<file path="src/rtl/cpu_pkg.sv">
// Shared definitions for the bus CPU control path: control-word bit map,
// idle word, opcode encoding and sequencer state.
package cpu_pkg;

    localparam int unsigned CTRL_W = 15;

    localparam int unsigned BIT_CP   = 14;
    localparam int unsigned BIT_EP   = 13;
    localparam int unsigned BIT_LP   = 12;
    localparam int unsigned BIT_NLMA = 11;
    localparam int unsigned BIT_NLMD = 10;
    localparam int unsigned BIT_NCE  = 9;
    localparam int unsigned BIT_NLR  = 8;
    localparam int unsigned BIT_NLI  = 7;
    localparam int unsigned BIT_NEI  = 6;
    localparam int unsigned BIT_NLA  = 5;
    localparam int unsigned BIT_EA   = 4;
    localparam int unsigned BIT_SUB  = 3;
    localparam int unsigned BIT_EU   = 2;
    localparam int unsigned BIT_NLB  = 1;
    localparam int unsigned BIT_NLO  = 0;

    // Active-low strobes high, active-high strobes low.
    localparam logic [CTRL_W-1:0] CTRL_IDLE = 15'h0FE3;

    typedef enum logic [3:0] {
        OpNop = 4'h0,
        OpLda = 4'h1,
        OpAdd = 4'h2,
        OpSub = 4'h3,
        OpLdi = 4'h4,
        OpOut = 4'h5,
        OpJmp = 4'h6,
        OpJc  = 4'h7,
        OpJz  = 4'h8,
        OpHlt = 4'hF
    } opcode_e;

    typedef enum logic [1:0] {
        StPause = 2'd0,
        StRun   = 2'd1,
        StHalt  = 2'd2
    } state_e;

endpackage

</file>
<file path="src/rtl/microcode_rom.sv">
// Combinational microcode: maps (opcode, T index, flags) to the control word
// for that T-state and flags the final T-state of the instruction.
module microcode_rom
    import cpu_pkg::*;
#(
    parameter int unsigned TW = 3
) (
    input  logic [3:0]        opcode,
    input  logic [TW-1:0]     t,
    input  logic              cf,
    input  logic              zf,
    output logic [CTRL_W-1:0] ctrl_word,
    output logic              last
);

    opcode_e op;
    assign op = opcode_e'(opcode);

    always_comb begin
        ctrl_word = CTRL_IDLE;
        last      = 1'b0;
        if (t == TW'(0)) begin
            ctrl_word[BIT_EP]   = 1'b1;
            ctrl_word[BIT_NLMA] = 1'b0;
        end else if (t == TW'(1)) begin
            ctrl_word[BIT_CP]  = 1'b1;
            ctrl_word[BIT_NCE] = 1'b0;
            ctrl_word[BIT_NLI] = 1'b0;
            // Conditional jumps decide here whether a T2 exists at all.
            case (op)
                OpLda, OpAdd, OpSub, OpLdi, OpOut, OpJmp: last = 1'b0;
                OpJc:    last = ~cf;
                OpJz:    last = ~zf;
                default: last = 1'b1;
            endcase
        end else begin
            case (op)
                OpLda: begin
                    if (t == TW'(2)) begin
                        ctrl_word[BIT_NEI]  = 1'b0;
                        ctrl_word[BIT_NLMA] = 1'b0;
                    end else begin
                        ctrl_word[BIT_NCE] = 1'b0;
                        ctrl_word[BIT_NLA] = 1'b0;
                        last               = 1'b1;
                    end
                end
                OpAdd, OpSub: begin
                    if (t == TW'(2)) begin
                        ctrl_word[BIT_NEI]  = 1'b0;
                        ctrl_word[BIT_NLMA] = 1'b0;
                    end else if (t == TW'(3)) begin
                        ctrl_word[BIT_NCE] = 1'b0;
                        ctrl_word[BIT_NLB] = 1'b0;
                        ctrl_word[BIT_SUB] = (op == OpSub);
                    end else begin
                        ctrl_word[BIT_EU]  = 1'b1;
                        ctrl_word[BIT_NLA] = 1'b0;
                        ctrl_word[BIT_SUB] = (op == OpSub);
                        last               = 1'b1;
                    end
                end
                OpLdi: begin
                    ctrl_word[BIT_NEI] = 1'b0;
                    ctrl_word[BIT_NLA] = 1'b0;
                    last               = 1'b1;
                end
                OpOut: begin
                    ctrl_word[BIT_EA]  = 1'b1;
                    ctrl_word[BIT_NLO] = 1'b0;
                    last               = 1'b1;
                end
                OpJmp, OpJc, OpJz: begin
                    ctrl_word[BIT_NEI] = 1'b0;
                    ctrl_word[BIT_LP]  = 1'b1;
                    last               = 1'b1;
                end
                default: last = 1'b1;
            endcase
        end
    end

endmodule

</file>
<file path="src/rtl/microsequencer.sv">
// Control sequencer: PAUSE/RUN/HALT state, T-state counter and single-step
// edge detector wrapped around the microcode ROM.
module microsequencer
    import cpu_pkg::*;
#(
    parameter int unsigned  NUM_T   = 6,
    parameter bit           STEP_EN = 1'b1,
    localparam int unsigned TW      = $clog2(NUM_T)
) (
    input  logic              clk,
    input  logic              rst,
    input  logic [3:0]        opcode,
    input  logic              cf,
    input  logic              zf,
    input  logic              step_mode,
    input  logic              step,
    output logic [CTRL_W-1:0] ctrl,
    output logic [TW-1:0]     t_state,
    output logic              halted,
    output logic              fetch
);

    state_e            state_q, state_d;
    logic [TW-1:0]     t_q, t_d;
    logic              step_q;
    logic              step_mode_eff, step_eff, step_rise;
    logic [CTRL_W-1:0] rom_ctrl;
    logic              rom_last, end_instr;

    if (STEP_EN) begin : g_step
        assign step_mode_eff = step_mode;
        assign step_eff      = step;
    end else begin : g_no_step
        assign step_mode_eff = 1'b0;
        assign step_eff      = 1'b0;
    end

    assign step_rise = step_eff & ~step_q;

    microcode_rom #(
        .TW(TW)
    ) u_rom (
        .opcode    (opcode),
        .t         (t_q),
        .cf        (cf),
        .zf        (zf),
        .ctrl_word (rom_ctrl),
        .last      (rom_last)
    );

    // The guard keeps a malformed microprogram from running off the counter.
    assign end_instr = rom_last || (t_q == TW'(NUM_T - 1));

    always_comb begin
        state_d = state_q;
        t_d     = t_q;
        unique case (state_q)
            StPause: begin
                t_d = '0;
                if (!step_mode_eff || step_rise) begin
                    state_d = StRun;
                end
            end
            StRun: begin
                if (end_instr) begin
                    t_d = '0;
                    if (opcode_e'(opcode) == OpHlt) begin
                        state_d = StHalt;
                    end else if (step_mode_eff) begin
                        state_d = StPause;
                    end
                end else begin
                    t_d = t_q + TW'(1);
                end
            end
            StHalt: t_d = '0;
            default: begin
                state_d = StPause;
                t_d     = '0;
            end
        endcase
    end

    // Step edges seen during RUN update step_q but are otherwise dropped.
    always_ff @(posedge clk or posedge rst) begin
        if (rst) begin
            state_q <= StPause;
            t_q     <= '0;
            step_q  <= 1'b0;
        end else begin
            state_q <= state_d;
            t_q     <= t_d;
            step_q  <= step_eff;
        end
    end

    assign ctrl    = (state_q == StRun) ? rom_ctrl : CTRL_IDLE;
    assign t_state = t_q;
    assign halted  = (state_q == StHalt);
    assign fetch   = (state_q == StRun) && (t_q == '0);

endmodule

</file>
<file path="config.mk">
export PLATFORM = ihp-sg13g2
export DESIGN_NAME = microsequencer
export DESIGN_NICKNAME = d
export VERILOG_FILES = /design/src/rtl/cpu_pkg.sv /design/src/rtl/microcode_rom.sv /design/src/rtl/microsequencer.sv
export SDC_FILE = /design/constraint.sdc
export NUM_CORES = 1
export LEC_CHECK = 0
export BUFFER_PORTS_ARGS = -buffer_cell sg13g2_buf_2
export CORE_AREA = 20 20 83 86
export CTS_CLUSTER_DIAMETER = 80
export DETAILED_ROUTE_END_ITERATION = 8
export DIE_AREA = 0 0 103 106
export GPL_TIMING_DRIVEN = 0
export PLACE_DENSITY = 0.57
export RECOVER_POWER = 50
export SYNTH_ARGS = -nofsm -noshare
export SYNTH_HDL_FRONTEND = slang
export SYNTH_SLANG_ARGS = --single-unit
</file>
<file path="constraint.sdc">
create_clock -name clk -period 1.5 [get_ports clk]
set_clock_uncertainty 0.1 [all_clocks]
set_input_delay 0.075 -clock clk [delete_from_list [all_inputs] [get_ports clk]]
set_output_delay 0.075 -clock clk [all_outputs]
set_load 0.005 [all_outputs]
</file>
# After elaboration in Yosys (flattened, before gate mapping)
# Cells that the tools add are included.
# op_classes
eq_ne	18
n_bitwise	5
mux	39
n_reduce_logical	12
n_addsub	1
# op_table
operator	n
$mux W1	21
$eq A4 B3 Y1 const B	4
$mux W15	1
$mux W3	4
$mux W2	5
$eq A4 B2 Y1 const B	2
$eq A4 B4 Y1 const B	2
$mux W8	1
$mux W7	1
$eq A3 B2 Y1 const B	2
$pmux W1 S2	3
$pmux W1 S3	2
$pmux W2 S3	1
$reduce_or A3 Y1	2
$reduce_or A6 Y1	1
$eq A4 B1 Y1 const B	1
$ne A2 B2 Y1 const B	2
$not A1 Y1	4
$reduce_and A4 Y1	1
$reduce_or A4 Y1	1
$add A3 B1 Y3 const B	1
$eq A3 B1 Y1 const B	1
$eq A3 B3 Y1 const B	1
$logic_not A3 Y1	1
9 further kinds	10
# totals
register_bits	6
inputBits	10
word_cells	78
output_inout_bits	20

# Logic depth before layout (Yosys ltp)
# Gate-level depths: netlist (run 1).
# logic_depth
ltp_word	9
ltp_mapped	5
depth_no_buf	4

# By module
# From an unflattened synthesis (run 1), not the netlist that was laid out.
# hier_totals
hier_cells	95
hier_area_um2	1123.0
# by_module_without_submodules
mod	n_inst	seq_area_each_um2	area_each_um2	cells_each
microsequencer	1	293.9	662.3	45
microcode_rom	1	0.0	460.8	50

# Worst setup path after synthesis (run 1)
# No wires, ideal clock.
# synth_timing
path_type	flip-flop to flip-flop
from	reg t_q[0] (netlist: t_state[0])
to	reg t_q[1] (netlist: t_state[1])
setup_ns	0.128
n_path_buf	0
required_ns	1.272
arrival_time_ns	0.684
stages_incl_launch_ff	5
path_slack_ns	0.588
synth_period_minus_slack_ns	0.912
cell_sequence	dfrbpq_1 -> nor2b_2 -> and3_2 -> nand4_1 -> o21ai_1
# synth_via
elab_chain_len	9
word_cells_on_any_way	15
cone_classes	1 x add/sub; 4 x eq/ne; 8 x mux; 2 x reduce/logical
# synth_rtl
item	line	source
from (decl)	microsequencer.sv:24	logic [TW-1:0] t_q, t_d;
from (signal assigned)	microsequencer.sv:92	t_q <= t_d;
$eq A3 B2 Y1	microcode_rom.sv:52	end else if (t == TW'(3)) begin
$mux W1	microcode_rom.sv:52	
$mux W1	microcode_rom.sv:49	if (t == TW'(2)) begin
$pmux W1 S2	microcode_rom.sv:37	case (op)
$mux W1	microcode_rom.sv:25	end else if (t == TW'(1)) begin
$mux W1	microcode_rom.sv:22	if (t == TW'(0)) begin
$logic_or A1 B1 Y1	microsequencer.sv:52	assign end_instr = rom_last || (t_q == TW'(NUM_T - 1));
$mux W3 *	microsequencer.sv:65	if (end_instr) begin
$mux W3 *	microsequencer.sv:57	unique case (state_q)
via t_d[1]	microsequencer.sv:24	
# The timed path passes the listed nets; every way through them passes the cells marked *.
# A chain may end at the register's enable or synchronous reset.

# Worst setup path after layout (run 1)
# layout_timing
from	reg t_q[1] (netlist: t_state[1])
to	out ctrl[5]
# layout_via
elab_chain_len	7
word_cells_on_any_way	11
cone_classes	3 x eq/ne; 7 x mux; 1 x reduce/logical
# layout_rtl
item	line	source
$eq A3 B2 Y1	microcode_rom.sv:52	
$mux W1	microcode_rom.sv:52	
$mux W1	microcode_rom.sv:49	
$pmux W1 S3	microcode_rom.sv:37	
$mux W7	microcode_rom.sv:25	
$mux W8 *	microcode_rom.sv:22	
$mux W15 *	microsequencer.sv:97	assign ctrl = (state_q == StRun) ? rom_ctrl : CTRL_IDLE;
to (decl)	microsequencer.sv:17	output logic [CTRL_W-1:0] ctrl,
# Mark *: on every way between the ends. The rest lies on a longest branch, timed or not.

==> impl_summary.md, run 1 <==
Outcome
The flow ran to the end, and the final reports show no timing, DRC or antenna violations.

Routing
The routed wirelength normalized by instance count is 21.7 um. The count of antenna-violating nets left after detailed routing is 0. For this run, the detailed router's first-pass iteration total came to 4.

For this block, the initial DRC count from the detailed router was 43. In the routed design, unresolved DRC markers number 0. Detailed routing inserted a total of 707 vias. Using the TritonRoute via totals, the vias-per-cell ratio works out to 5.44. The total wire length after detailed routing is 2.82 mm.

Die
During I/O placement, the number of pins put on the boundary was 30. The total area inside the core boundary comes to 3770 um^2. The standard-cell row count is 16.

The tapcell count is 0. The die extent in x is 103 um. The overall die height is 106 um. The starting density of the core is 0.296.

The die area is 10900 um^2.

Critical path
The worst setup path is captured at an output port. The signal on the critical path passes through buf_16, buf_1, o21ai_1, nor3_1, o21ai_1, buf_2. Counting cells, the worst reg-to-reg path comes to 4.

The peak per-stage delay on the critical path is 0.24 ns. In this design, the critical path's most frequently occurring cell is sg13g2_o21ai_1. The cell with the largest stage delay on the worst path is sg13g2_dfrbpq_1. In this run the critical register-to-register path is captured at t_state[1]$_DFF_PP0_. Data arrives at the worst endpoint at 1.12 ns.

The worst setup path is launched from a flip-flop. The required arrival time at the worst endpoint is 1.32 ns. The internal reg-to-reg setup slack is 0.37 ns.

The largest fanout on the critical path is 8. The startpoint-to-endpoint class of the critical path is flip-flop to output port. The worst register-to-register path begins at state_q[0]$_DFFE_PP0P_.

Power
The maximum resistive drop on vdd is 2250 uV. The internal portion of the total power is 0.000485 W. Of the total power, the share spent switching nets is 0.336. The share of total power dissipated in the clock network is 0.104. The switching power of the nets is 0.000246 W. The cell leakage power is 149 nW. Of the total power, combinational logic draws 0.499. The total power is 0.000731 W. For this design the ratio of total power to cell area is 509 nW/um^2. The power share of the sequential group is 0.397.

Timing
Setup repair after global routing left no endpoint under its margin. The number of max-fanout violations in the final report was 0. The worst relative slew slack is 0.908. The top achievable clock speed is 772 MHz. The number of max-slew violations in the final report is 0. The final period demand of the worst path is 1.30 ns. Setup violations remaining at the end of the flow were counted as 0. The total negative setup slack is 0 ns. The hold violation count in the final report is 0.

The share of the clock period used by the worst path after layout is 0.864. The pin slew with the least headroom to its limit is 0.230 ns.

Logic synthesis
The sequential element share of the synthesized area is 0.263. The leading register cell type out of synthesis is sg13g2_dfrbpq_1. Averaged over all synthesized cells, the footprint is 12.0 um^2. The share of the synthesized area in the top cell type is 0.263. The synthesized netlist occupies a cell area of 1120 um^2. The number of unique standard cell types used by synthesis is 28. Ranked by total cell area, the synthesized netlist is headed by sg13g2_dfrbpq_1 26%, sg13g2_nor2_1 7.8%, sg13g2_o21ai_1 6.5%. For this run, the number of Yosys warnings is 1.

The cell count after synthesis is 93. The cell taking the most area after synthesis is sg13g2_dfrbpq_1. The total of flip-flops plus latches after synthesis is 6.

Cells and area
Once layout is complete, the utilization of the core stands at 0.380. The count of antenna diodes in the layout is 0. For this run, the post-layout net count is 142. The layout cell share with drive strength beyond 1 is 0.246. Compared with the post-synthesis result, the final layout area differs by 28.6%.

Global routing
In the global route stage, overall resource usage came out at 0.0377. The number of antenna violations at the first check in global routing is 0. The global-route wire length before repair is 4.55 mm.

The via count of the first global-routing pass is 722. The leftover overflow at the end of global routing is 0. The maximum number of pins on one net before global-route repair is 9.

Clock tree
The clock sink count is 6. TritonCTS created 3 clock buffers. The cell sitting at the root of the clock tree is a sg13g2_buf_2. Post-CTS timing repair inserted 0 buffers for setup. After clock tree synthesis, the clock-pin slew on the worst setup and hold paths is 0.04 ns.

Counting along the longest clock path gives a buffer depth of 2. The H-tree depth is 1. TritonCTS built the clock tree. The clock latency of the later-clocked register in the worst-skew pair is 0.15 ns.

Worst hold path
The worst hold path begins at opcode[2]. The hold-critical path depth is 4. The class of the worst hold path is input port to flip-flop. The worst hold path terminates at t_state[1]$_DFF_PP0_.

Place
At the end of routability-driven placement, the weighted congestion stood at 0.537. During placement, the flow inserted port buffers numbering 27. The post-detailed-placement half-perimeter wirelength is 2.39 mm.

Job
The max capacitance violation total is 0.
[synth_stat cells (2+ instances only)]
cell	n
sg13g2_a21o_1	2
sg13g2_a21oi_1	7
sg13g2_a22oi_1	2
sg13g2_and2_1	2
sg13g2_buf_1	3
sg13g2_buf_2	2
sg13g2_dfrbpq_1	6
sg13g2_inv_1	10
sg13g2_nand2_1	5
sg13g2_nand2b_1	5
sg13g2_nand3_1	4
sg13g2_nand4_1	2
sg13g2_nor2_1	12
sg13g2_nor2b_1	6
sg13g2_nor2b_2	2
sg13g2_nor4_1	3
sg13g2_o21ai_1	8
sg13g2_or2_1	2
[layer usage]
metal / GRT usage / vias to the layer above / wire (um)
Metal1: - / 383 / -
Metal2: 0.0901 / 322 / 1360
Metal3: 0.0642 / 2 / 1440
Metal4: 0 / 0 / 10
Metal5: 0 / - / 0
[flip-flops by register name (all words and copies together), names as in the netlist]
signal and flops:
state_q 2, step_q 1, t_state 3
[worst max-delay path: cells and delay by family, from the launching register on]
| family | cells | cell delay (ns) |
|---|---|---|
| buffers and inverters | 3 | 0.34 |
| and+or+nand+nor | 1 | 0.14 |
| AOI/OAI and AO/OA | 2 | 0.25 |
| DFF | 1 | 0.24 |
[worst max-delay path by stage]
stage,from,endpoint,slack (ns),cells past startpoint
floorplan,t_state[0]$_DFF_PP0_,t_state[1]$_DFF_PP0_,0.59,4
global placement,t_state[0]$_DFF_PP0_,t_state[1]$_DFF_PP0_,0.44,4
detailed placement,t_state[1]$_DFF_PP0_,ctrl[0],0.36,6
CTS,t_state[1]$_DFF_PP0_,ctrl[0],0.19,6
global route,t_state[1]$_DFF_PP0_,ctrl[6],0.06,6
finish,t_state[1]$_DFF_PP0_,ctrl[5],0.20,6
[cell usage in the layout, fill, tap and decap left out]
cell,count
sg13g2_and2_1,2
sg13g2_a22oi_1,2
sg13g2_nor3_1,1
sg13g2_nor2_2,1
sg13g2_or2_1,2
sg13g2_nand3_1,4
sg13g2_and3_1,2
sg13g2_buf_1,13
sg13g2_nand2_1,5
sg13g2_nor2b_1,7
sg13g2_nor4_2,1
sg13g2_buf_16,1
sg13g2_a21oi_1,7
sg13g2_buf_8,1
sg13g2_nand3b_1,1
sg13g2_tiehi,2
sg13g2_or3_1,1
sg13g2_dlygate4sd3_1,1
sg13g2_nor4_1,3
sg13g2_inv_1,10
sg13g2_nor2_1,12
sg13g2_dfrbpq_1,6
sg13g2_nand4_1,2
sg13g2_o21ai_1,8
sg13g2_nand2b_1,5
sg13g2_buf_2,27
sg13g2_a21o_1,2
sg13g2_nor2b_2,1
[power groups by stage]
stage	logic, W	clock network, W	registers, W
after global routing	0.000413	0.0000827	0.000296
after global placement	0.000373	0	0.000293
after CTS	0.000386	0.0000763	0.000292
after detailed placement	0.000383	0	0.000294
final	0.000365	0.0000757	0.000290
after floorplan	0.000231	0	0.000287
[layout make-up]
class | instances | area (um^2)
inverter | 10 | 54.4
clock buffer | 3 | 27.2
timing repair buffer | 33 | 288
multi-input combinational | 69 | 648
buffer | 7 | 109
sequential | 6 | 294
tie | 2 | 14.5
fill | 270 | 2340
[per-stage QoR]
stage	cell area, um^2	worst slack [ns]	hold WS, ns	instances
after floorplan	1120	0.588	0.00723	94
after detailed placement	1400	0.355	0.0753	126
after global routing	1440	0.0590	0.121	130
final	1440	0.204	0.109	130
after global placement	1370	0.442	0.0731	121
after CTS	1450	0.188	0.111	130
[cell families after synthesis]
kind of cell | Yosys count | share of synthesized area
AOI/OAI and AO/OA | 19 | 0.164
buffers and inverters | 17 | 0.146
DFF | 6 | 0.263
other | 1 | 0.00650
and+or+nand+nor | 50 | 0.420
[timing repair]
item | in CTS | in global routing
gates resized for setup | 0 | 0
hold buffers | 1 | 0
endpoints found under the hold margin | 1 | 0
No activity file was read; power rests on OpenSTA's default activity.
==> run 2, diff against run 1 <==
--- a/config.mk
+++ b/config.mk
@@ -6,12 +6,14 @@
 export NUM_CORES = 1
 export LEC_CHECK = 0
 export BUFFER_PORTS_ARGS = -buffer_cell sg13g2_buf_2
-export CORE_AREA = 20 20 83 86
+export CELL_PAD_IN_SITES_DETAIL_PLACEMENT = 0
+export CELL_PAD_IN_SITES_GLOBAL_PLACEMENT = 1
+export CORE_AREA = 30 30 93 96
 export CTS_CLUSTER_DIAMETER = 80
 export DETAILED_ROUTE_END_ITERATION = 8
-export DIE_AREA = 0 0 103 106
+export DIE_AREA = 0 0 123 126
 export GPL_TIMING_DRIVEN = 0
-export PLACE_DENSITY = 0.57
+export PLACE_DENSITY = 0.73
 export RECOVER_POWER = 50
 export SYNTH_ARGS = -nofsm -noshare
 export SYNTH_HDL_FRONTEND = slang
==> run 2 against run 1 <==
Against the previous run:
- cell count stayed put
- final area is 0.25% lower
- utilization is 2.3 points lower
- critical path depth stayed put
- power is 0.99% higher
- count of clock-buffer cells in the layout stayed put
- register-to-register slack better by 0.05 ns
- clock power is 3.7% lower
- combinational power is 2% higher
- worst hold slack better by 0.0085 ns
- worst setup slack hardly changed
- sequential power hardly changed
==> impl_summary.md, run 2 (synthesis results as in run 1) <==
Critical path
In this design, the largest share of critical-path delay is due to buffers and inverters. Walking the worst path, the cells encountered are buf_16, buf_1, o21ai_1, nor4_2, inv_1, buf_2. The largest fanout on the critical path is 8 (unchanged). The startpoint-to-endpoint class of the critical path is flip-flop to output port.

The peak per-stage delay on the critical path is 0.24 ns (about the same). The endpoint class of the critical path is an output port. The terminus of the critical flop-to-flop path is t_state[1]$_DFF_PP0_. Among all stages on the critical path, the largest delay is contributed by sg13g2_dfrbpq_1. The internal reg-to-reg setup slack is 0.42 ns (+0.05 ns).

The startpoint identified for the worst register-to-register timing path is t_state[0]$_DFF_PP0_. The number of cell instances on the worst register-to-register path came to 4 (unchanged). The worst setup path startpoint is t_state[1]$_DFF_PP0_. The arrival time of data at the critical path endpoint came to 1.12 ns (about the same). The startpoint class of the critical path is a flip-flop.

The required arrival time at the worst endpoint is 1.32 ns (about the same). The buffers plus inverters on the worst setup path was 4 (+1).

Timing
The total negative setup slack is 0 ns (unchanged). The hold violation count in the final report came to 0 (unchanged). The final period demand of the worst path was 1.30 ns (+0.000414 ns).

The pin slew with the least headroom to its limit is 0.236 ns (+0.00657 ns). The smallest hold slack was 0.118 ns (+0.00850 ns). The number of max-fanout violations in the final report was 0 (unchanged). Setup repair after global routing left no endpoint under its margin. The share of the clock period used by the worst path after layout is 0.864 (about the same).

The worst-case setup margin in the final layout is 0.204 ns (-0.000414 ns). The top achievable clock speed is 772 MHz (about the same). The worst relative slew slack is 0.906 (-0.00262). The number of max-slew violations in the final report is 0 (unchanged).

The final count of negative-setup-slack endpoints is 0 (unchanged).

Global routing
The via count of the first global-routing pass is 728 (+0.83%). The leftover overflow at the end of global routing was 0 (unchanged). The maximum number of pins on one net before global-route repair is 9 (unchanged). The all-layer global routing usage was 0.0271 (-0.0105). The number of antenna violations at the first check in global routing was 0 (unchanged). The global-route wire length before repair is 4.74 mm (+4.3%).

Routing
The Metal3 layer wire length in the routed design is 1.36 mm (-5.3%). The count of antenna-violating nets left after detailed routing came to 0 (unchanged). The detailed-router iteration count before antenna repair came to 4 (unchanged). The DRC violation count after routing is 0 (unchanged).

The sum of Metal4 wire segment lengths after detailed routing was 13 um (+30%). The via count is 673 (-4.8%). The detailed-routing wirelength on Metal2 is 1.70 mm (+25%). The total wire length after detailed routing is 3.08 mm (+9.3%). The routed wirelength normalized by instance count is 23.7 um (+9.3%). The violation count after the first detailed-routing iteration came to 45 (+4.7%).

The mean number of vias per cell was 5.18 (-4.8%).

Die
The I/O pin count was 30 (unchanged). The die area came to 15500 um^2 (+42%). The die extent in x is 123 um (+19%). The tapcell count was 0 (unchanged). The standard-cell row count came to 17 (+1). The starting density of the core was 0.278 (-0.0174). The area inside the core boundary came to 4010 um^2 (+6.2%). The overall die height is 126 um (+19%).

Cells and area
The flip-flop count of the largest register, all copies and words added came to 3 (unchanged). The leading cell type in the layout, fill and taps excluded is sg13g2_buf_2. The count of antenna diodes in the layout is 0 (unchanged). The area of all placed cells without fillers is 1430 um^2 (-0.25%). The layout cell share with drive strength beyond 1 came to 0.238 (-0.00769). The library cells used most frequently in the layout, excluding fill and tap cells, are 25 x sg13g2_buf_2, 15 x sg13g2_buf_1, 12 x sg13g2_nor2_1. The layout filler cell count is 281 (+4.1%). The layout overhead on the synthesized area is 28.3%.

The post-layout instance count excluding filler cells is 130 (unchanged). The final-stage net count is 142 (unchanged).

Clock tree
The CTS tree is done. The post-cts resize count is 0 (unchanged). The clock transition at the register clock pins on the worst setup and hold paths after CTS is 0.04 ns (about the same).

The hold-fix buffer count after cts is 1 (unchanged). The clock tree root buffer cell is sg13g2_buf_2. The number of CTS-inserted buffers is 3 (unchanged). The count of buffers added by post-CTS timing repair for setup came to 0 (unchanged).

The clock sink count is 6 (unchanged). The clock latency of the later-clocked register in the worst-skew pair was 0.14 ns (about the same). The H-tree depth is 1 (unchanged). The clock tree buffer depth is 2 (unchanged).

Power
The maximum resistive drop on vdd came to 1400 uV (-38%). The power density normalized to cell area was 516 nW/um^2 (+1.3%). The cell leakage power is 165 nW (+11%).

Outcome
The flow ran to the end, and the final reports show no timing, DRC or antenna violations.

Job
The max capacitance violation total came to 0 (unchanged).

Worst hold path
The class of the worst hold path is input port to flip-flop. The hold-critical path depth is 4 (unchanged). The path with the worst hold slack has its endpoint at t_state[1]$_DFF_PP0_.

The startpoint identified for the worst hold timing path is opcode[2].

Place
The post-detailed-placement half-perimeter wirelength is 2.70 mm (+13%). The number of placed cells counting well taps is 126 (unchanged). The pre-CTS worst setup slack is 0.351 ns (-0.00404 ns). The count of buffers from port buffering is 27 (unchanged). The final RePlAce weighted congestion is 0.513 (-4.4%). The post-detailed-placement cell area came to 1400 um^2 (unchanged).
[run 2: cell count changes in the layout (fill, tap and decap cells not counted)]
cell           previous run  this run
sg13g2_buf_1             13        15
sg13g2_and3_2             0         1
sg13g2_buf_2             27        25
sg13g2_and3_1             2         1
[run 2: layout make-up]
cell class | instances | area [um^2] | area share
buffer | 7 | 109 | 0.0760
timing repair buffer | 33 | 285 | 0.199
multi-input combinational | 69 | 648 | 0.452
sequential | 6 | 294 | 0.205
clock buffer | 3 | 27.2 | 0.0190
tie | 2 | 14.5 | 0.0101
inverter | 10 | 54.4 | 0.0380
[run 2: worst reg2reg max path, stage by stage (launching register included)]
cell,delay [ns]
sg13g2_dfrbpq_1,0.26
sg13g2_nor2b_2,0.19
sg13g2_and3_2,0.18
sg13g2_nand4_1,0.16
sg13g2_o21ai_1,0.07
[run 2: metrics by stage]
stage	util	power [W]
2_1_floorplan	-	0.000518
3_3_place_gp	0.341	0.000677
3_5_place_dp	0.350	0.000684
4_1_cts	0.361	0.000758
5_1_grt	0.357	0.000796
6_report	0.357	0.000738
[run 2: worst max-delay path by stage]
stage / to / slack (ns) / depth (start not counted)
finish: ctrl[0] / 0.20 / 6
global route: ctrl[0] / 0.10 / 6
CTS: ctrl[0] / 0.18 / 6
detailed placement: ctrl[0] / 0.35 / 6
global placement: t_state[1]$_DFF_PP0_ / 0.42 / 4
floorplan: t_state[1]$_DFF_PP0_ / 0.59 / 4
[run 2: where the power goes]
group          switching (W)  internal (W)
Clock              0.0000336     0.0000392
Sequential         0.0000289      0.000262
Combinational       0.000185      0.000189
[run 2: layer usage]
layer | part of all wire | track usage
Metal3 | 0.44 | 0.0441
Metal2 | 0.55 | 0.0672
Metal4 | 0.0042 | 0
Metal5 | 0 | 0
==> run 3, diff against run 2 <==
--- a/config.mk
+++ b/config.mk
@@ -13,6 +13,7 @@
 export DETAILED_ROUTE_END_ITERATION = 8
 export DIE_AREA = 0 0 123 126
 export GPL_TIMING_DRIVEN = 0
+export MAX_ROUTING_LAYER = Metal4
 export PLACE_DENSITY = 0.73
 export RECOVER_POWER = 50
 export SYNTH_ARGS = -nofsm -noshare
==> run 3 against run 2 <==
Against the previous run:
- power shrank 0.35%
- sequential share of layout area unchanged
- via count shrank 1.8%
- global-route usage rose by 1.1 points
- worst setup slack better by 0.0015 ns
- utilization unchanged
==> impl_summary.md, run 3 (synthesis results as in run 1) <==
Clock tree
The clock sink count came to 6 (unchanged). The clock latency of the later-clocked register in the worst-skew pair is 0.14 ns (about the same). The clock tree root buffer cell is sg13g2_buf_2. The count of buffers added by post-CTS timing repair for setup came to 0 (unchanged). The H-tree depth is 1 (unchanged). TritonCTS built the clock tree. The clock transition at the register clock pins on the worst setup and hold paths after CTS is 0.04 ns (about the same). The clock tree buffer depth is 2 (unchanged). The number of CTS-inserted buffers is 3 (unchanged). The post-cts resize count is 0 (unchanged).

Cells and area
The flip-flop count of the largest register, all copies and words added is 3 (unchanged). The leading cell type in the layout, fill and taps excluded is sg13g2_buf_2. The count of antenna diodes in the layout came to 0 (unchanged). The area used by multi-input combinational logic is 648 um^2 (unchanged). The layout filler cell count is 281 (unchanged).

The final-stage net count is 142 (unchanged). The share of the core filled with cells in the final layout is 0.357 (unchanged). The layout cell share with drive strength beyond 1 is 0.238 (unchanged). The combined flip-flop and latch cell area came to 294 um^2 (unchanged). In the layout the commonest cells are 25 x sg13g2_buf_2, 15 x sg13g2_buf_1, 12 x sg13g2_nor2_1.

The layout overhead on the synthesized area is 28.3% (unchanged).

Timing
Setup repair after global routing left no endpoint under its margin. The hold violation count in the final report is 0 (unchanged). The number of max-fanout violations in the final report is 0 (unchanged). The final count of negative-setup-slack endpoints is 0 (unchanged). The pin slew with the least headroom to its limit is 0.235 ns (-0.00131 ns). The share of the clock period used by the worst path after layout is 0.863 (-0.00103). The final period demand of the worst path was 1.29 ns (-0.00154 ns).

The total negative setup slack came to 0 ns (unchanged). The top achievable clock speed is 773 MHz (+0.12%). The worst-case setup margin in the final layout is 0.206 ns (+0.00154 ns). The worst relative slew slack was 0.906 (about the same). The number of max-slew violations in the final report is 0 (unchanged).

Routing
The via count is 661 (-1.8%). The routed wirelength normalized by instance count is 23.8 um (+0.36%). The Metal3 layer wire length in the routed design is 1.36 mm (unchanged). The detailed-routing wirelength on Metal2 is 1.71 mm (+0.47%). The detailed-router iteration count before antenna repair was 4 (unchanged). The violation count after the first detailed-routing iteration is 43 (-4.4%). The DRC violation count after routing is 0 (unchanged). The mean number of vias per cell is 5.08 (-1.8%). The total wire length after detailed routing is 3.09 mm (+0.36%). The count of antenna-violating nets left after detailed routing was 0 (unchanged). The sum of Metal4 wire segment lengths after detailed routing was 18 um (+38%).

Critical path
The peak per-stage delay on the critical path is 0.24 ns (about the same). The required arrival time at the worst endpoint is 1.32 ns (about the same). The arrival time of data at the critical path endpoint is 1.12 ns (about the same).

Traced cell by cell, the critical path runs through buf_16, buf_1, o21ai_1, nor4_2, inv_1, buf_2. The largest fanout on the critical path came to 8 (unchanged). The number of cell instances on the worst register-to-register path is 4 (unchanged). The buffers plus inverters on the worst setup path was 4 (unchanged).

The endpoint identified for the worst register-to-register timing path is t_state[1]$_DFF_PP0_. The worst setup path startpoint is t_state[1]$_DFF_PP0_. The critical register-to-register path startpoint is t_state[0]$_DFF_PP0_.

The endpoint class of the critical path is an output port. The internal reg-to-reg setup slack came to 0.42 ns (about the same). The critical path ends at ctrl[0]. The startpoint-to-endpoint class of the critical path is flip-flop to output port. The cell with the largest stage delay on the worst path is sg13g2_dfrbpq_1.

The category of cells accounting for the largest share of critical-path delay is buffers and inverters. STA classifies the critical path startpoint as a flip-flop. The total number of cells along the worst setup path is 6 (unchanged).

Job
The max capacitance violation total was 0 (unchanged).

Die
The die area is 15500 um^2 (unchanged). The area inside the core boundary is 4010 um^2 (unchanged). The overall die height is 126 um (unchanged). The standard-cell row count is 17 (unchanged). The tapcell count is 0 (unchanged). The die extent in x came to 123 um (unchanged). The starting density of the core is 0.278 (unchanged). The I/O pin count came to 30 (unchanged).

Power
The switching part of the total power came to 0.333 (-0.00223). The part of the power in combinational logic is 0.506 (about the same). The power density normalized to cell area is 514 nW/um^2 (-0.35%). The cell-internal power was 0.000490 W (about the same). The clock share of power was 0.098 (about the same). The maximum resistive drop on vdd is 1400 uV (-0.31%). The power share of the sequential group was 0.396 (about the same). The total power is 0.000735 W (-0.35%). The switching power of the nets came to 0.000245 W (-1.0%). The cell leakage power is 165 nW (unchanged).

Global routing
The all-layer global routing usage came to 0.0380 (+0.0109). The global-route wire length before repair is 4.75 mm (+0.17%). The global routing Metal3 resource utilization came to 0.0439 (-0.000225). The maximum number of pins on one net before global-route repair came to 9 (unchanged).

The via count of the first global-routing pass is 729 (+0.14%). The Metal4 track utilization from global routing is 0 (unchanged). The leftover overflow at the end of global routing is 0 (unchanged). The number of antenna violations at the first check in global routing is 0 (unchanged).

After global routing, the most crowded layer is Metal2. The Metal2 demand-to-capacity share in global routing is 0.0681 (+0.000896).

Place
The pre-CTS worst setup slack is 0.351 ns (unchanged). The post-detailed-placement half-perimeter wirelength is 2.70 mm (unchanged). The final RePlAce weighted congestion is 0.635 (+24%). The count of buffers from port buffering is 27 (unchanged).

Outcome
The run finished with clean final reports.

Worst hold path
The class of the worst hold path is input port to flip-flop.
[run 3: cell counts in the layout (fill, tap and decap cells not counted)]
No cell type changed its count.
[run 3: how the worst min path moves through the flow]
stage | cells past startpoint | from | endpoint
after detailed placement | 1 | step | step_q$_DFF_PP0_
after CTS | 4 | opcode[2] | t_state[1]$_DFF_PP0_
after global routing | 4 | opcode[2] | t_state[1]$_DFF_PP0_
after global placement | 1 | step | step_q$_DFF_PP0_
after floorplan | 0 | step | step_q$_DFF_PP0_
final | 4 | opcode[2] | t_state[1]$_DFF_PP0_
[run 3: layout make-up]
cell class | instances | share of cell area
inverters | 10 | 0.0380
multi-input cells | 69 | 0.452
plain buffers | 7 | 0.0760
tie cells | 2 | 0.0101
flip-flops and latches | 6 | 0.205
repair buffers | 33 | 0.199
clock buffers | 3 | 0.0190
[run 3: worst register-to-register path, stage delays in order (launching register included)]
cell and delay (ns):
sg13g2_dfrbpq_1 0.26, sg13g2_nor2b_2 0.19, sg13g2_and3_2 0.18, sg13g2_nand4_1 0.16, sg13g2_o21ai_1 0.07
[run 3: power groups by stage]
stage / combinational (W) / sequential [W] / clock, W
floorplan: 0.000231 / 0.000287 / 0
global placement: 0.000382 / 0.000296 / 0
detailed placement: 0.000389 / 0.000295 / 0
CTS: 0.000392 / 0.000293 / 0.0000735
global route: 0.000420 / 0.000294 / 0.0000824
finish: 0.000372 / 0.000291 / 0.0000724
[run 3: per-layer routing]
layer   vias up  part of all wire
Metal5        -                 0
Metal4        0            0.0058
Metal2      273              0.55
Metal1      382                 -
Metal3        6              0.44
[run 3: repair_timing]
item | in CTS | in global routing
endpoints found under the setup margin | 0 | 0
hold buffers | 1 | 0
hold endpoints to repair | 1 | 0
[run 3: stage by stage]
step	hold slack [ns]	area (um^2)	cells
after floorplan	0.00723	1120	94
after global placement	0.0734	1370	121
after detailed placement	0.0783	1400	126
after CTS	0.116	1450	130
after global routing	0.138	1430	130
final	0.118	1430	130
